### src/rtl/exp_sum_normalizer_pkg.sv
// Shared Q-format constants and FSM state type for the softmax exp-sum normaliser.
package softmax_pkg;
    localparam int EXP_FRAC_BITS = 7;
    localparam int M_W           = 7;
    localparam logic [M_W-1:0] M_HALF = 7'h40;
    localparam int NORM_EXP_W    = 6;

    typedef enum logic [1:0] {ACCUM, NORM, OUT} state_t;
endpackage

### src/rtl/exp_sum_normalizer_if.sv
// Input element stream and normalised result handshake of exp_sum_normalizer.
interface exp_sum_normalizer_if #(
    parameter int EXP_W   = 8,
    parameter int VEC_LEN = 16
);
    import softmax_pkg::*;
    localparam int CNT_W = $clog2(VEC_LEN) + 1;

    logic                  in_valid;
    logic                  in_ready;
    logic [EXP_W-1:0]      in_data;
    logic                  in_last;
    logic                  out_valid;
    logic                  out_ready;
    logic [M_W-1:0]        m_value;
    logic [NORM_EXP_W-1:0] norm_exp;
    logic                  sum_zero;
    logic                  len_err;
    logic [CNT_W-1:0]      elem_count;

    modport master (
        output in_valid, in_data, in_last, out_ready,
        input  in_ready, out_valid, m_value, norm_exp, sum_zero, len_err, elem_count
    );
    modport slave (
        input  in_valid, in_data, in_last, out_ready,
        output in_ready, out_valid, m_value, norm_exp, sum_zero, len_err, elem_count
    );
endinterface

### src/rtl/exp_sum_normalizer_lead_one_enc.sv
// Priority encoder: position of the most significant set bit plus an all-zero flag.
module lead_one_enc #(
    parameter int W  = 12,
    parameter int LW = $clog2(W)
) (
    input  logic [W-1:0]  val,
    output logic [LW-1:0] pos,
    output logic          zero
);
    always_comb begin
        pos = '0;
        for (int i = 0; i < W; i++)
            if (val[i]) pos = LW'(i);
        zero = ~|val;
    end
endmodule

### src/rtl/exp_sum_normalizer.sv
// Accumulates a vector of Q1.7 exp values and emits sum = (m/128) * 2^norm_exp, m in [0.5,1).
// Optional EXPSUM_ROUND_EN: round-to-nearest on the mantissa instead of truncation.
module exp_sum_normalizer
    import softmax_pkg::*;
#(
    parameter int EXP_W   = 8,
    parameter int VEC_LEN = 16
) (
    input  logic clk,
    input  logic rst,
    exp_sum_normalizer_if.slave bus
);
    localparam int SUM_W = EXP_W + $clog2(VEC_LEN);
    localparam int LW    = $clog2(SUM_W);
    localparam int CNT_W = $clog2(VEC_LEN) + 1;

    state_t                state, state_nxt;
    logic [SUM_W-1:0]      acc;
    logic [CNT_W-1:0]      cnt;
    logic [LW-1:0]         pos;
    logic                  acc_zero;
    logic                  accept;
    logic [LW-1:0]         shamt;
    logic [M_W-1:0]        m_nxt;
    logic [NORM_EXP_W-1:0] ne_raw, ne_nxt;

    lead_one_enc #(.W(SUM_W)) u_lead (.val(acc), .pos(pos), .zero(acc_zero));

    assign accept = bus.in_valid & bus.in_ready;

    always_ff @(posedge clk or posedge rst)
        if (rst) state <= ACCUM;
        else     state <= state_nxt;

    always_comb begin
        state_nxt = state;
        case (state)
            ACCUM: if (accept && (bus.in_last || cnt == CNT_W'(VEC_LEN - 1))) state_nxt = NORM;
            NORM:  state_nxt = OUT;
            OUT:   if (bus.out_ready) state_nxt = ACCUM;
            default: state_nxt = ACCUM;
        endcase
    end

    always_comb begin
        bus.in_ready  = (state == ACCUM) && !rst;
        bus.out_valid = (state == OUT);
    end

    // Left-justify the leading one at SUM_W-1; the mantissa is then the top M_W bits,
    // which covers both truncation (p >= 6) and zero-fill (p < 6).
    assign shamt  = LW'(SUM_W - 1) - pos;
    assign ne_raw = NORM_EXP_W'(pos) - NORM_EXP_W'(EXP_FRAC_BITS - 1);

`ifdef EXPSUM_ROUND_EN
    logic [M_W:0] top8, m_rnd;
    always_comb begin
        top8  = (M_W+1)'((acc << shamt) >> (SUM_W - M_W - 1));
        m_rnd = {1'b0, top8[M_W:1]} + (M_W+1)'(top8[0]);
        // Carry out of the mantissa renormalises to 0.5 one octave up.
        if (m_rnd[M_W]) begin
            m_nxt  = M_HALF;
            ne_nxt = ne_raw + NORM_EXP_W'(1);
        end else begin
            m_nxt  = m_rnd[M_W-1:0];
            ne_nxt = ne_raw;
        end
    end
`else
    always_comb begin
        m_nxt  = M_W'((acc << shamt) >> (SUM_W - M_W));
        ne_nxt = ne_raw;
    end
`endif

    always_ff @(posedge clk or posedge rst) begin
        if (rst) begin
            acc            <= '0;
            cnt            <= '0;
            bus.len_err    <= 1'b0;
            bus.m_value    <= M_HALF;
            bus.norm_exp   <= '0;
            bus.sum_zero   <= 1'b0;
            bus.elem_count <= '0;
        end else begin
            case (state)
                ACCUM: if (accept) begin
                    acc <= acc + SUM_W'(bus.in_data);
                    cnt <= cnt + CNT_W'(1);
                    if (cnt == CNT_W'(VEC_LEN - 1) && !bus.in_last) bus.len_err <= 1'b1;
                end
                NORM: begin
                    bus.m_value    <= acc_zero ? M_HALF : m_nxt;
                    bus.norm_exp   <= acc_zero ? '0 : ne_nxt;
                    bus.sum_zero   <= acc_zero;
                    bus.elem_count <= cnt;
                end
                OUT: if (bus.out_ready) begin
                    acc         <= '0;
                    cnt         <= '0;
                    bus.len_err <= 1'b0;
                end
                default: ;
            endcase
        end
    end
endmodule
### src/flat_wrapper.sv
// flat-port wrapper written by rule: the top's interface ports become plain ports
module exp_sum_normalizer_flat import softmax_pkg::*;
#(
    parameter int EXP_W   = 8,
    parameter int VEC_LEN = 16
)
  (clk, rst, bus_in_valid, bus_in_data, bus_in_last, bus_out_ready, bus_in_ready, bus_out_valid, bus_m_value, bus_norm_exp, bus_sum_zero, bus_len_err, bus_elem_count);
  exp_sum_normalizer_if #(.EXP_W(EXP_W), .VEC_LEN(VEC_LEN)) bus_i ();
  input  logic clk;
  input  logic rst;
  input wire logic [$bits(bus_i.in_valid)-1:0] bus_in_valid;
  input wire logic [$bits(bus_i.in_data)-1:0] bus_in_data;
  input wire logic [$bits(bus_i.in_last)-1:0] bus_in_last;
  input wire logic [$bits(bus_i.out_ready)-1:0] bus_out_ready;
  output wire logic [$bits(bus_i.in_ready)-1:0] bus_in_ready;
  output wire logic [$bits(bus_i.out_valid)-1:0] bus_out_valid;
  output wire logic [$bits(bus_i.m_value)-1:0] bus_m_value;
  output wire logic [$bits(bus_i.norm_exp)-1:0] bus_norm_exp;
  output wire logic [$bits(bus_i.sum_zero)-1:0] bus_sum_zero;
  output wire logic [$bits(bus_i.len_err)-1:0] bus_len_err;
  output wire logic [$bits(bus_i.elem_count)-1:0] bus_elem_count;
  assign bus_i.in_valid = bus_in_valid;
  assign bus_i.in_data = bus_in_data;
  assign bus_i.in_last = bus_in_last;
  assign bus_i.out_ready = bus_out_ready;
  assign bus_in_ready = bus_i.in_ready;
  assign bus_out_valid = bus_i.out_valid;
  assign bus_m_value = bus_i.m_value;
  assign bus_norm_exp = bus_i.norm_exp;
  assign bus_sum_zero = bus_i.sum_zero;
  assign bus_len_err = bus_i.len_err;
  assign bus_elem_count = bus_i.elem_count;
  exp_sum_normalizer #(.EXP_W(EXP_W), .VEC_LEN(VEC_LEN)) u_core (.clk(clk), .rst(rst), .bus(bus_i));
endmodule
### config.mk
export PLATFORM = asap7
export DESIGN_NAME = exp_sum_normalizer_flat
export DESIGN_NICKNAME = d
export VERILOG_FILES = /design/src/rtl/exp_sum_normalizer_pkg.sv /design/src/rtl/exp_sum_normalizer_if.sv /design/src/rtl/exp_sum_normalizer_lead_one_enc.sv /design/src/rtl/exp_sum_normalizer.sv /design/src/flat_wrapper.sv
export SDC_FILE = /design/constraint.sdc
export NUM_CORES = 1
export LEC_CHECK = 0
export BUFFER_PORTS_ARGS = -buffer_cell BUFx4_ASAP7_75t_R
export CORE_MARGIN = 1
export CORE_UTILIZATION = 63
export CORNER = TC
export DETAILED_ROUTE_END_ITERATION = 16
export PLACE_DENSITY = 0.95
export SLEW_MARGIN = 40
export SYNTH_ARGS = -nofsm -noshare
export SYNTH_HDL_FRONTEND = slang
export SYNTH_SLANG_ARGS = --single-unit
### constraint.sdc
# times in ps, capacitances in fF
create_clock -name clk -period 689 [get_ports clk]
set_clock_uncertainty 10 [all_clocks]
set_input_delay 68.9 -clock clk [delete_from_list [all_inputs] [get_ports clk]]
set_output_delay 68.9 -clock clk [all_outputs]
set_load 1 [all_outputs]
# Word-level counts from Yosys, hierarchy flattened
# Index checks and enable logic that the tools add are counted.
totals:
  regBits: 39
  in_bits: 13
  out_inout_bits: 22
  wordCells: 60
classes:
  n_addsub: 4
  n_eq_ne: 7
  shifts: 1
  n_mux: 26
  bitwise: 1
  n_reduce_logical: 13
op_table:
  columns: ["op", "n"]
  rows:
  - ["$mux W4", 10]
  - ["$mux W12", 2]
  - ["$pmux W12 S2", 1]
  - ["$add A12 B8 Y12", 1]
  - ["$reduce_or A12 Y1", 1]
  - ["$shl A12 B4 Y12", 1]
  - ["$mux W5", 2]
  - ["$pmux W5 S2", 1]
  - ["$mux W7", 1]
  - ["$mux W6", 1]
  - ["$pmux W2 S3", 1]
  - ["$add A5 B1 Y5 const B", 1]
  - ["$eq A5 B4 Y1 const B", 1]
  - ["$sub A4 B3 Y5 const B", 1]
  - ["$mux W1", 4]
  - ["$mux W2", 2]
  - ["$ne A2 B1 Y1 const B", 2]
  - ["$ne A2 B2 Y1 const B", 2]
  - ["$reduce_and A4 Y1", 1]
  - ["$sub A4 B4 Y4 const A", 1]
  - ["$logic_and A1 B1 Y1", 3]
  - ["$logic_not A1 Y1", 3]
  - ["$reduce_and A3 Y1", 1]
  - ["$eq A2 B1 Y1 const B", 1]
  - ["7 further kinds", 7]

# Longest topological paths before layout
# Gate-level depths: netlist of the first run.
depth:
  ltp_word: 14
  ltp_mapped: 14
  mapped_depth_nobuf: 14

# Modules after synthesis
# From an unflattened synthesis of the first run, not the netlist that was laid out.
hier_totals:
  hier_cells: 308
  area_unflattened_um2: 39.818
by_module_without_submodules:
  columns: ["module", "n_inst", "cells_per_inst", "area_per_inst_um2", "seq_area_each_um2"]
  rows:
  - ["exp_sum_normalizer", 1, 284, 37.879, 14.405]
  - ["lead_one_enc", 1, 24, 1.939, 0.000]

# Worst setup path before layout of the first run
# No wires, ideal clock.
synth_timing:
  path_kind: "register -> register"
  start: "reg u_core.acc[0]"
  end: "reg u_core.acc[11]"
  setup_ps: 18.8
  arrival_ps: 433.3
  t_required_ps: 660.2
  setup_slack_ps: 226.9
  stages_incl_launch_ff: 15
  cell_sequence: "DFFASRHQNx1 -> INVx1 -> NAND2x1 -> FAx1 -> FAx1 -> MAJx2 -> MAJx2 -> INVx1 -> MAJx2 -> MAJx2 -> FAx1 -> OR4x1 -> OR2x2 -> XNOR2x2 -> AND2x2"
synth_via:
  elab_chain_len: 3
synth_lines:
  columns: ["item", "line_no", "rtl"]
  rows:
  - ["start: declaration", "exp_sum_normalizer.sv:18", "logic [SUM_W-1:0] acc;"]
  - ["start signal: assignment", "exp_sum_normalizer.sv:88", "acc <= acc + SUM_W'(bus.in_data);"]
  - ["$add A12 B8 Y12", "exp_sum_normalizer.sv:88", null]
  - ["$mux W12", "exp_sum_normalizer.sv:87", "ACCUM: if (accept) begin"]
  - ["$pmux W12 S2", "exp_sum_normalizer.sv:86", "case (state)"]
# No other way between the ends. The select of a mux whose other input is x is not followed.
# A chain may end at the register's enable or synchronous reset.

# Worst setup path after layout of the first run
# Ends and elaborated chain as after synthesis.

==> qor.csv, run 1 <==
stage,metric,value,unit
status,status,"complete, no violations",
yosys,Mapped Area,37.91,sq um
yosys,Yosys top cell area share,36.00,%
clock_tree,Num CTS Buffers,5,
yosys,sequential-to-total area share from yosys stat,36.00,%
hold_path,Hold Path End,u_core.bus.len_err,
yosys,"Top FF cell, synth",DFFASRHQNx1,
routing,via count,2737,
worst_setup_path,FF-to-FF path depth,14,
clock_tree,maximum root-to-sink buffer count,2,
placement,routability cong.,0.5237,
clock_tree,Post-CTS Setup Repair Bufs,0,
timing,Final period util,71.97,%
power_and_ir_drop,Net Sw Frac,43.79,%
floorplan,IO Count,35,
layout,share of layout cells above drive strength 1,30.57,%
hold_path,Hold WC Path Type,in2reg,
power_and_ir_drop,pwr dens,11780,nW/um^2
power_and_ir_drop,VDD IR max,3.384,mV
routing,vias per std cell,6.741,
clock_tree,post-CTS sizing,0,
worst_setup_path,FF-to-FF Start,u_core.acc[0],
power_and_ir_drop,internal power component,0.2857,mW
floorplan,initial core utilization,64.94,%
power_and_ir_drop,Reg power frac,26.7,%
timing,worst slew pin tran,107.7,ps
timing,Worst Hold Margin,29.87,ps
placement,PortBufs,33,
layout,fin nets,366,
layout,utilization after layout,73.93,%
global_route,GRT Util Overall,8.836,%
timing,Worst Slack Setup Final,193.1,ps
placement,HPWL Detailed,517.7,microns
floorplan,Die Y,9.757,microns
worst_setup_path,CP arrival,528,ps
power_and_ir_drop,logic gate share of total power,66.2,%
timing,Worst slew margin,66.35,%
worst_setup_path,crit path max fanout,4,
clock_tree,CTS sink count,36,
yosys,Synth Instances,295,
timing,Final Max Slew Viols,0,
routing,DRT iter0 DRCs,42,
hold_path,startpoint of the worst hold path,bus_in_last,
timing,minimum clock period after layout,495.9,ps
clock_tree,H-tree depth,2,
clock_tree,Clock transition at path regs,36,ps
floorplan,core area,58.38,sq um
timing,fmax,2017,MHz
worst_setup_path,Worst Setup End Kind,flip-flop,
placement,DP Worst Slack,200.6,ps
layout,n_diodes,0,
yosys,Post-synth top cells,"INVx1 (42), DFFASRHQNx1 (36), NAND2x1 (24), AO21x1 (21)",
global_route,Overflow after GRT,0,
worst_setup_path,reg2reg end,u_core.acc[11],
yosys,Synth Area per Inst,0.1285,sq um
clock_tree,TritonCTS clock tree,done,
routing,Post-route DRC,0,
clock_tree,clk root buf,BUFx2,
routing,"antenna viol nets, final",0,
global_route,first-pass GRT wire length,1.116,mm
placement,Area after DPL,42.44,sq um
global_route,vias in the first global route,2479,
hold_path,Hold Path Stages,3,
yosys,"top cells by area, synth","DFFASRHQNx1 (36%), NAND2x1 (5.5%), AO21x1 (4.8%), INVx1 (4.8%), OA21x2 (4.0%)",
routing,first drt pass iteration count,4,
timing,setup tns final,0,ps
worst_setup_path,startpoint types,flip-flop,
timing,unrepaired setup endpoints after global routing,false,
yosys,Synth area leader,DFFASRHQNx1,
global_route,largest net degree at the start of global routing,39,
floorplan,DIE WIDTH,9.757,microns
yosys,Synth Warn #,1,
routing,DR WL/cell,1.638,microns
layout,design area,43.16,sq um
layout,area delta synth->final,13.85,%
floorplan,number of core rows,28,
clock_tree,CTS Hold Bufs,0,
yosys,Post-synth ARST share,100.0,%
power_and_ir_drop,Switch Pwr,0.2227,mW
power_and_ir_drop,leakage power,29.07,nW
timing,Final setup viols,0,
power_and_ir_drop,Clock Power Share,7.1,%
worst_setup_path,Setup CP Type,reg2reg,
routing,Post-Route WL,665,microns
timing,"Hold Vio Cnt, Final",0,
yosys,post-synthesis cell type count,35,
worst_setup_path,FF-to-FF setup slack,193,ps
floorplan,Die ar.,95.20,sq um
flow_run,max-cap violations,0,
clock_tree,Worst-Skew Late Latency,54,ps
worst_setup_path,WP data required,721,ps
yosys,"count leader, synth",INVx1,
yosys,Yosys reg bits,36,
critical path, cell delays in order (launching register included):
cell,delay (ps)
DFFASRHQNx1,77
INVx1,25
NAND2x1,17
FAx1,30
FAx1,38
MAJx2,38
MAJx2,30
INVx1,12
MAJx2,25
MAJx2,25
FAx1,27
OR4x1,52
OR2x2,29
XNOR2x2,29
AND2x2,19
registers in the layout (all words and copies together), names as in the netlist:
name                   flops
u_core.state               2
u_core.bus.sum_zero        1
u_core.acc                12
u_core.bus.elem_count      5
u_core.bus.len_err         1
u_core.bus.norm_exp        4
u_core.cnt                 5
u_core.bus.m_value         6
layout by cell type, fill, tap and decap left out, types with 7 or more instances in the layout:
cell	n
BUFx4	33
OAI21x1	7
AND3x1	17
AND2x2	14
TIEHIx1	37
NOR2x1	7
INVx1	42
OR3x1	17
DFFASRHQNx1	36
OA21x2	15
NAND2x1	24
AO21x1	21
OA211x2	11
OR4x1	7
area by class of cell:
cell class / count / area [sq um]
clock buffer: 7 / 0.6415
clock inverter: 1 / 0.07290
fill: 322 / 15.22
inverter: 44 / 1.954
multi-input combinational: 191 / 20.14
sequential: 36 / 13.65
tap: 56 / 1.633
tie: 37 / 1.618
timing repair buffer: 34 / 3.455
power groups by stage:
stage               registers (mW)  logic (mW)  clock network (mW)
finish                       0.136       0.337              0.0363
global route                 0.138       0.351              0.0377
CTS                          0.135       0.336              0.0363
detailed placement           0.138       0.335                   0
global placement             0.136       0.332                   0
floorplan                    0.119       0.320                   0
metal layers:
metal	vias up	track usage, %	wire length (microns)
M4	22	2.193	66
M7	-	0	0
M5	0	2.419	18
M6	0	0	0
M3	180	18.51	345
M1	1051	-	-
M2	1484	19.67	235
metrics by stage:
| step | total power, mW | instances |
|---|---|---|
| floorplan | 0.4396 | 331 |
| global placement | 0.4678 | 398 |
| detailed placement | 0.4725 | 398 |
| CTS | 0.5072 | 406 |
| global route | 0.5263 | 406 |
| finish | 0.5084 | 406 |
worst max path at each step:
stage                               from              to  depth (start not counted)  slack [ps]
after global routing       u_core.acc[0]  u_core.acc[11]                         14         182
after detailed placement   u_core.acc[0]  u_core.acc[11]                         14         201
after floorplan            u_core.acc[0]  u_core.acc[11]                         14         227
after CTS                  u_core.acc[0]  u_core.acc[11]                         14         196
final                      u_core.acc[0]  u_core.acc[11]                         14         193
after global placement    bus_in_data[0]  u_core.acc[11]                         14         208
cell families (layout without fill, tap and decap cells):
logic type	count (synthesis)	count (layout)	synth area share, %
other	1	37	0.1154
xor gates and xnor gates	6	6	2.538
DFF	36	36	36.00
and+or+nand+nor	101	101	24.19
buffers and inverters	67	86	10.77
AOI/OAI and AO/OA	74	74	22.15
adders and majority gates	10	10	4.231
Power figures use the tool's default switching activity.
==> run 2: changes to the inputs <==
- ABC_AREA: default -> 1
- CORE_UTILIZATION: 63 -> 53
- PLACE_DENSITY: 0.95 -> 0.89
- clock period: 689 -> 430 ps (I/O delays scaled with it)
==> run 2 against run 1 <==
Against the previous run: core utilization shrank 9.3 points; clock power grew 90%; via count shrank 0.69%; critical path depth grew 1; combinational power grew 69%; the run now ends with negative setup slack unresolved; largest cell class unchanged; first-iteration DRC count grew 19%.
==> qor.csv, run 2 <==
stage,metric,value,unit,change
yosys,simple-gate portion of the synthesized area,25.25,%,+1.1 points
placement,routability cong.,0.5375,,+2.6%
floorplan,Die Y,10.59,microns,+8.6%
layout,register area,13.65,sq um,unchanged
worst_setup_path,reg2reg end,u_core.acc[11],,
power_and_ir_drop,VDD IR max,4.926,mV,+46%
worst_setup_path,crit path from,u_core.acc[0],,
placement,DP Worst Slack,0.8848,ps,-199.7 ps
layout,share of layout cells above drive strength 1,27.27,%,-3.3 points
worst_setup_path,"slowest stage cell, crit path",DFFASRHQNx1,,
timing,setup tns final,-6.613,ps,-6.613 ps
global_route,GRT Util Overall,8.258,%,-0.58 points
floorplan,number of core rows,31,,+11%
clock_tree,Clock transition at path regs,36,ps,about the same
flow_run,max-cap violations,0,,unchanged
yosys,Yosys top cell area share,34.86,%,-1.1 points
routing,DRT iter0 DRCs,50,,+19%
yosys,"count leader, synth",INVx1,,
yosys,Yosys reg bits,36,,unchanged
timing,fmax,2290,MHz,+14%
clock_tree,CTS Hold Bufs,0,,unchanged
yosys,"Top FF cell, synth",DFFASRHQNx1,,
yosys,Mapped Area,39.15,sq um,+3.3%
hold_path,Hold WC Path Type,in2reg,,
yosys,Post-synth ARST share,100.0,%,unchanged
floorplan,DIE WIDTH,10.59,microns,+8.6%
routing,"antenna viol nets, final",0,,unchanged
routing,via count,2718,,-0.69%
timing,Final Max Slew Viols,0,,unchanged
global_route,Overflow after GRT,0,,unchanged
yosys,"top cells by area, synth","DFFASRHQNx1 (35%), OAI21x1 (6.6%), INVx1 (6.0%), AOI21x1 (6.0%), AO21x1 (5.6%)",,
yosys,Synth Area per Inst,0.1305,sq um,+1.5%
clock_tree,Worst-Skew Late Latency,55,ps,about the same
status,failing checks,negative setup slack,,
placement,HPWL Detailed,568.4,microns,+9.8%
timing,Worst Slack Setup Final,-6.613,ps,-199.7 ps
yosys,Synth Warn #,1,,unchanged
routing,DR WL/cell,1.592,microns,-2.8%
worst_setup_path,Max stage delay on crit path,66,ps,-11 ps
worst_setup_path,Worst Setup End Kind,flip-flop,,
yosys,post-synthesis cell type count,40,,+14%
layout,"leading cell type in the layout, fill and taps excluded",INVx1,,
global_route,first-pass GRT wire length,1.210,mm,+8.4%
routing,vias per std cell,6.234,,-7.5%
yosys,largest family of logic cells by synthesized area,simple AND/OR/NAND/NOR gates,,
yosys,Synth area leader,DFFASRHQNx1,,
worst_setup_path,CP Cell Sequence,"INVx1, NAND2x1, FAx1, FAx1, INVx1, OA21x2, AO21x1, AND2x2, OA22x2, FAx1, INVx1, AND3x4, AND3x1, NAND2x1, AND3x2",,
yosys,adder-cell share of the synthesized area,2.086,%,-2.1 points
worst_setup_path,FF-to-FF Start,u_core.acc[0],,
layout,Largest regs,"u_core.acc (12), u_core.bus.m_value (6)",,
floorplan,initial core utilization,54.82,%,-10 points
timing,Final setup viols,1,,+1
status,status,finished with violations,,
layout,fin nets,390,,+6.6%
layout,Top reg by flops,u_core.acc,,
worst_setup_path,CP arrival,466,ps,-62 ps
layout,Multi-input gate area,20.86,sq um,+3.6%
global_route,largest net degree at the start of global routing,37,,-5.1%
layout,final cell count without fillers,436,,+7.4%
worst_setup_path,FF-to-FF setup slack,-7,ps,-200 ps
layout,utilization after layout,64.66,%,-9.3 points
floorplan,core area,71.41,sq um,+22%
yosys,Synth Instances,300,,+1.7%
global_route,vias in the first global route,2702,,+9.0%
worst_setup_path,FF-to-FF path depth,15,,+1
worst_setup_path,startpoint types,flip-flop,,
layout,n_diodes,0,,unchanged
timing,minimum clock period after layout,436.6,ps,-59.27 ps
yosys,sequential-to-total area share from yosys stat,34.86,%,-1.1 points
timing,unrepaired setup endpoints after global routing,true,,
routing,first drt pass iteration count,4,,unchanged
clock_tree,maximum root-to-sink buffer count,2,,unchanged
layout,Filler Cell Count,352,,+9.3%
worst_setup_path,worst setup path endpoint,u_core.acc[11],,
routing,Post-route DRC,0,,unchanged
floorplan,IO Count,35,,unchanged
clock_tree,clk root buf,BUFx2,,
placement,Post-Place Cells,426,,+7.0%
timing,Final period util,101.5,%,+30 points
timing,"Hold Vio Cnt, Final",0,,unchanged
placement,PortBufs,33,,unchanged
yosys,XOR/XNOR share of the synthesized area,1.229,%,-1.3 points
timing,worst slew pin tran,113.9,ps,+6.245 ps
timing,Worst Hold Margin,4.839,ps,-25.03 ps
clock_tree,TritonCTS clock tree,done,,
yosys,Post-synth top cells,"INVx1 (54), DFFASRHQNx1 (36), AO21x1 (25), NOR2x1 (23), OAI21x1 (22)",,
timing,Worst slew margin,64.40,%,-2.0 points
layout,max FFs per register,12,,unchanged
layout,area delta synth->final,17.95,%,
power_and_ir_drop,leakage power,31.80,nW,+9.4%
worst_setup_path,WP data required,459,ps,-262 ps
layout,most frequent cells in the layout,"INVx1 (53), TIEHIx1 (37), DFFASRHQNx1 (36)",,
worst_setup_path,crit path max fanout,4,,unchanged
routing,Post-Route WL,694,microns,+4.4%
clock_tree,Num CTS Buffers,5,,unchanged
clock_tree,H-tree depth,2,,unchanged
floorplan,Die ar.,112.2,sq um,+18%
worst_setup_path,Setup CP Type,reg2reg,,
yosys,compound-cell area share of the yosys netlist,24.73,%,+2.6 points
power_and_ir_drop,pwr dens,18120,nW/um^2,+54%
clock_tree,CTS sink count,36,,unchanged
==> run 2: cell count changes in the layout (fill, tap and decap cells not counted), sizes merged, moves of 7 or more <==
cell,before,now
NOR2,7,28
INV,45,63
AOI21,3,20
OAI21,7,22
OR3,17,6
BUF,41,51
NOR3,0,8
OA211,11,3
AND2,15,8
OR4,7,0
==> run 2: worst min-delay path by stage <==
stage	slack, ps	startpoint	end	cells after the start
floorplan	43	bus_in_valid	u_core.acc[6]	1
global placement	49	u_core.bus.norm_exp[2]	u_core.bus.norm_exp[2]	1
detailed placement	49	u_core.bus.norm_exp[2]	u_core.bus.norm_exp[2]	1
CTS	4	bus_out_ready	u_core.state[1]	3
global route	2	bus_in_valid	u_core.acc[6]	2
finish	5	bus_out_ready	u_core.state[1]	3
==> run 2: timing repair <==
item	in CTS	in global routing
endpoints found under the setup margin	1	3
setup buffers	1	1
gates resized for setup	0	1
==> run 2: layout make-up <==
type | instances | share of cell area [%]
timing repair buffer | 44 | 9.378
clock inverter | 1 | 0.2210
tie | 37 | 3.505
sequential | 36 | 29.55
multi-input combinational | 187 | 45.18
tap | 62 | 3.915
clock buffer | 7 | 1.674
inverter | 62 | 6.568
==> run 2: per-stage QoR <==
step	instance area [sq um]	power (mW)
2_1_floorplan	40.72	0.6843
3_3_place_gp	45.11	0.7573
3_5_place_dp	45.11	0.7677
4_1_cts	46.07	0.8364
5_1_grt	46.17	0.8728
6_report	46.17	0.8369
==> run 2: where the power goes <==
group          internal (mW)  switching [mW]  total (mW)
registers              0.155          0.0447       0.200
logic                  0.238           0.330       0.568
clock network         0.0327          0.0362      0.0690
total                  0.426           0.411       0.837
==> run 2: worst max-delay path, delay by kind of cell, from the launching register on <==
kind	cells	cell delay [ps]
compound gates	3	77
fa+ha+maj	3	75
buf+inv	3	55
flops	1	66
simple gates	6	137
==> run 2: cell families (layout without fill, tap and decap cells) <==
family | Yosys count | after routing
AND/OR/NAND/NOR | 91 | 91
AO/OA/AOI/OAI | 89 | 89
buffers and inverters | 76 | 114
flip-flops | 36 | 36
adder cells (fa/ha/maj) | 4 | 4
XOR/XNOR | 3 | 3
other | 1 | 37
==> run 2: layer usage <==
| layer | global-route usage [%] | share of wire [%] | wire [microns] |
|---|---|---|---|
| M2 | 17.72 | 34 | 237 |
| M3 | 18.00 | 52 | 361 |
| M4 | 2.431 | 11 | 79 |
| M5 | 1.850 | 2.3 | 16 |
| M6 | 0 | 0 | 0 |
| M7 | 0 | 0 | 0 |
==> run 3: changes to the inputs <==
- CORE_UTILIZATION: 53 -> 59
- PLACE_DENSITY: 0.89 -> 0.93
- clock period: 430 -> 416 ps (I/O delays scaled with it)
==> run 3 against run 2 <==
Against the previous run: the flow still finishes with violations (negative setup slack); setup slack worse by 14 ps; clock power increased by 2%; clock-buffer cell count did not move; register-to-register slack worse by 14 ps; critical endpoint unchanged.
==> qor.csv, run 3 (synthesized netlist as in run 2, its figures left out) <==
stage,metric,value,unit,change
floorplan,initial core utilization,61.72,%,+6.9 points
global_route,vias in the first global route,2615,,-3.2%
clock_tree,maximum root-to-sink buffer count,2,,unchanged
layout,"leading cell type in the layout, fill and taps excluded",INVx1,,
layout,Top reg by flops,u_core.acc,,
worst_setup_path,Setup CP Type,reg2reg,,
power_and_ir_drop,Pwr Total,0.8652,mW,+3.4%
clock_tree,Worst-Skew Late Latency,56,ps,about the same
timing,Worst Slack Setup Final,-20.23,ps,-13.61 ps
worst_setup_path,CP arrival,470,ps,+4 ps
placement,HPWL Detailed,563.5,microns,-0.86%
timing,Final setup viols,4,,+3
power_and_ir_drop,pwr dens,18730,nW/um^2,+3.4%
global_route,GRT Util Overall,9.051,%,+0.79 points
layout,area delta synth->final,17.99,%,about the same
timing,unrepaired setup endpoints after global routing,true,,
floorplan,core area,63.42,sq um,-11%
timing,fmax,2292,MHz,about the same
layout,fin nets,392,,+0.51%
power_and_ir_drop,leakage power,31.89,nW,+0.28%
layout,n_diodes,0,,unchanged
routing,DR WL/cell,1.597,microns,+0.32%
floorplan,Die Y,10.15,microns,-4.2%
global_route,first-pass GRT wire length,1.179,mm,-2.6%
timing,"Hold Vio Cnt, Final",0,,unchanged
routing,vias per std cell,6.297,,+1.0%
routing,first drt pass iteration count,3,,-1
status,status,finished with violations,,
worst_setup_path,startpoint types,flip-flop,,
routing,"antenna viol nets, final",0,,unchanged
layout,design area,46.19,sq um,about the same
clock_tree,H-tree depth,2,,unchanged
routing,Post-Route WL,693,microns,-0.14%
placement,Post-Place Cells,422,,-0.94%
routing,Post-route DRC,0,,unchanged
layout,share of layout cells above drive strength 1,27.66,%,+0.39 points
timing,Worst slew margin,66.30,%,+1.9 points
clock_tree,post-CTS sizing,0,,unchanged
global_route,Overflow after GRT,0,,unchanged
floorplan,number of core rows,29,,-6.5%
layout,final cell count without fillers,434,,-0.46%
hold_path,Hold WC Path Type,in2reg,,
layout,max FFs per register,12,,unchanged
worst_setup_path,Worst Setup End Kind,flip-flop,,
placement,DP Worst Slack,-13.30,ps,-14.19 ps
clock_tree,clk root buf,BUFx2,,
routing,DRT iter0 DRCs,29,,-42%
layout,Largest regs,"u_core.acc (12), u_core.bus.m_value (6)",,
power_and_ir_drop,VDD IR max,4.812,mV,-2.3%
clock_tree,CTS sink count,36,,unchanged
placement,routability cong.,0.5441,,+1.2%
layout,most frequent cells in the layout,"INVx1 (53), TIEHIx1 (37), DFFASRHQNx1 (36)",,
clock_tree,Num CTS Buffers,5,,unchanged
status,failing checks,negative setup slack,,
timing,Worst Hold Margin,10.78,ps,+5.944 ps
routing,via count,2733,,+0.55%
clock_tree,Clock transition at path regs,38,ps,+2 ps
placement,Area after DPL,45.01,sq um,-0.23%
floorplan,IO Count,35,,unchanged
flow_run,max-cap violations,0,,unchanged
worst_setup_path,WP data required,450,ps,-10 ps
timing,minimum clock period after layout,436.2,ps,-0.3855 ps
timing,worst slew pin tran,107.8,ps,-6.077 ps
floorplan,DIE WIDTH,10.15,microns,-4.2%
timing,Final Max Slew Viols,0,,unchanged
floorplan,Die ar.,102.9,sq um,-8.3%
clock_tree,TritonCTS clock tree,done,,
timing,Final period util,104.9,%,+3.3 points
placement,PortBufs,33,,unchanged
worst_setup_path,crit path max fanout,4,,unchanged
global_route,largest net degree at the start of global routing,37,,unchanged
==> run 3: changes by cell type in the layout (fill, tap and decap cells not counted) <==
cell,before,now
BUFx10,2,1
INVx6,3,4
BUFx2,5,7
INVx5,1,0
BUFx8,0,1
==> run 3: final timing paths <==
path | start | end | slack (ps) | depth (start not counted)
min reg2reg | u_core.bus.norm_exp[2] | u_core.bus.norm_exp[2] | 49 | 1
max in group asynchronous | rst | u_core.bus.norm_exp[2] | 341 | 3
min in group asynchronous | rst | u_core.acc[0] | 17 | 3
max reg2reg | u_core.acc[0] | u_core.acc[11] | -20 | 15
max | u_core.acc[0] | u_core.acc[11] | -20 | 15
min | bus_in_data[2] | u_core.acc[2] | 11 | 3
==> run 3: per-layer routing <==
metal  global-route usage, %  vias to the layer above  wire length (microns)
M1                         -                     1070                      -
M2                     18.91                     1484                    223
M3                     19.57                      164                    370
M4                     2.920                       15                     81
M5                     2.536                        0                     17
M6                         0                        0                      0
M7                         0                        -                      0
==> run 3: power by group <==
group / switching, mW / leakage [nW] / total [mW] / internal [mW]
combinational: 0.342 / 24.9 / 0.588 / 0.246
clock: 0.0381 / 1.04 / 0.0701 / 0.0320
sequential: 0.0462 / 5.96 / 0.207 / 0.160
==> run 3: through the flow <==
step / util (%) / TNS, ps
CTS: 72.46 / -35.42
detailed placement: 70.97 / -18.63
global placement: 70.97 / -2.450
floorplan: - / -48.38
finish: 72.83 / -44.49
global route: 72.83 / -102.6
==> run 3: layout make-up <==
cell class	count	area, sq um
multi-input cells	187	20.86
fillers	322	17.23
flip-flops and latches	36	13.65
clock inverters	1	0.1166
inverters	62	3.033
repair buffers	46	4.476
well taps	58	1.691
clock buffers	7	0.7436
tie cells	37	1.618
==> run 3: worst max-delay path, stage by stage, from the launching register on <==
cell and delay [ps]:
DFFASRHQNx1 66, INVx1 16, NAND2x1 20, FAx1 27
FAx1 28, INVx1 20, OA21x2 28, AO21x1 24
AND2x2 23, OA22x2 27, FAx1 20, INVx1 18
AND3x4 33, AND3x1 21, NAND2x1 13, AND3x2 30
==> run 3: timing repair <==
action / 4_1_cts / 5_1_grt
cloned: 0 / 0
setup buffers: 1 / 1
endpoints found under the hold margin: 0 / 2
hold buffers: 0 / 2
setup endpoints to repair: 3 / 4
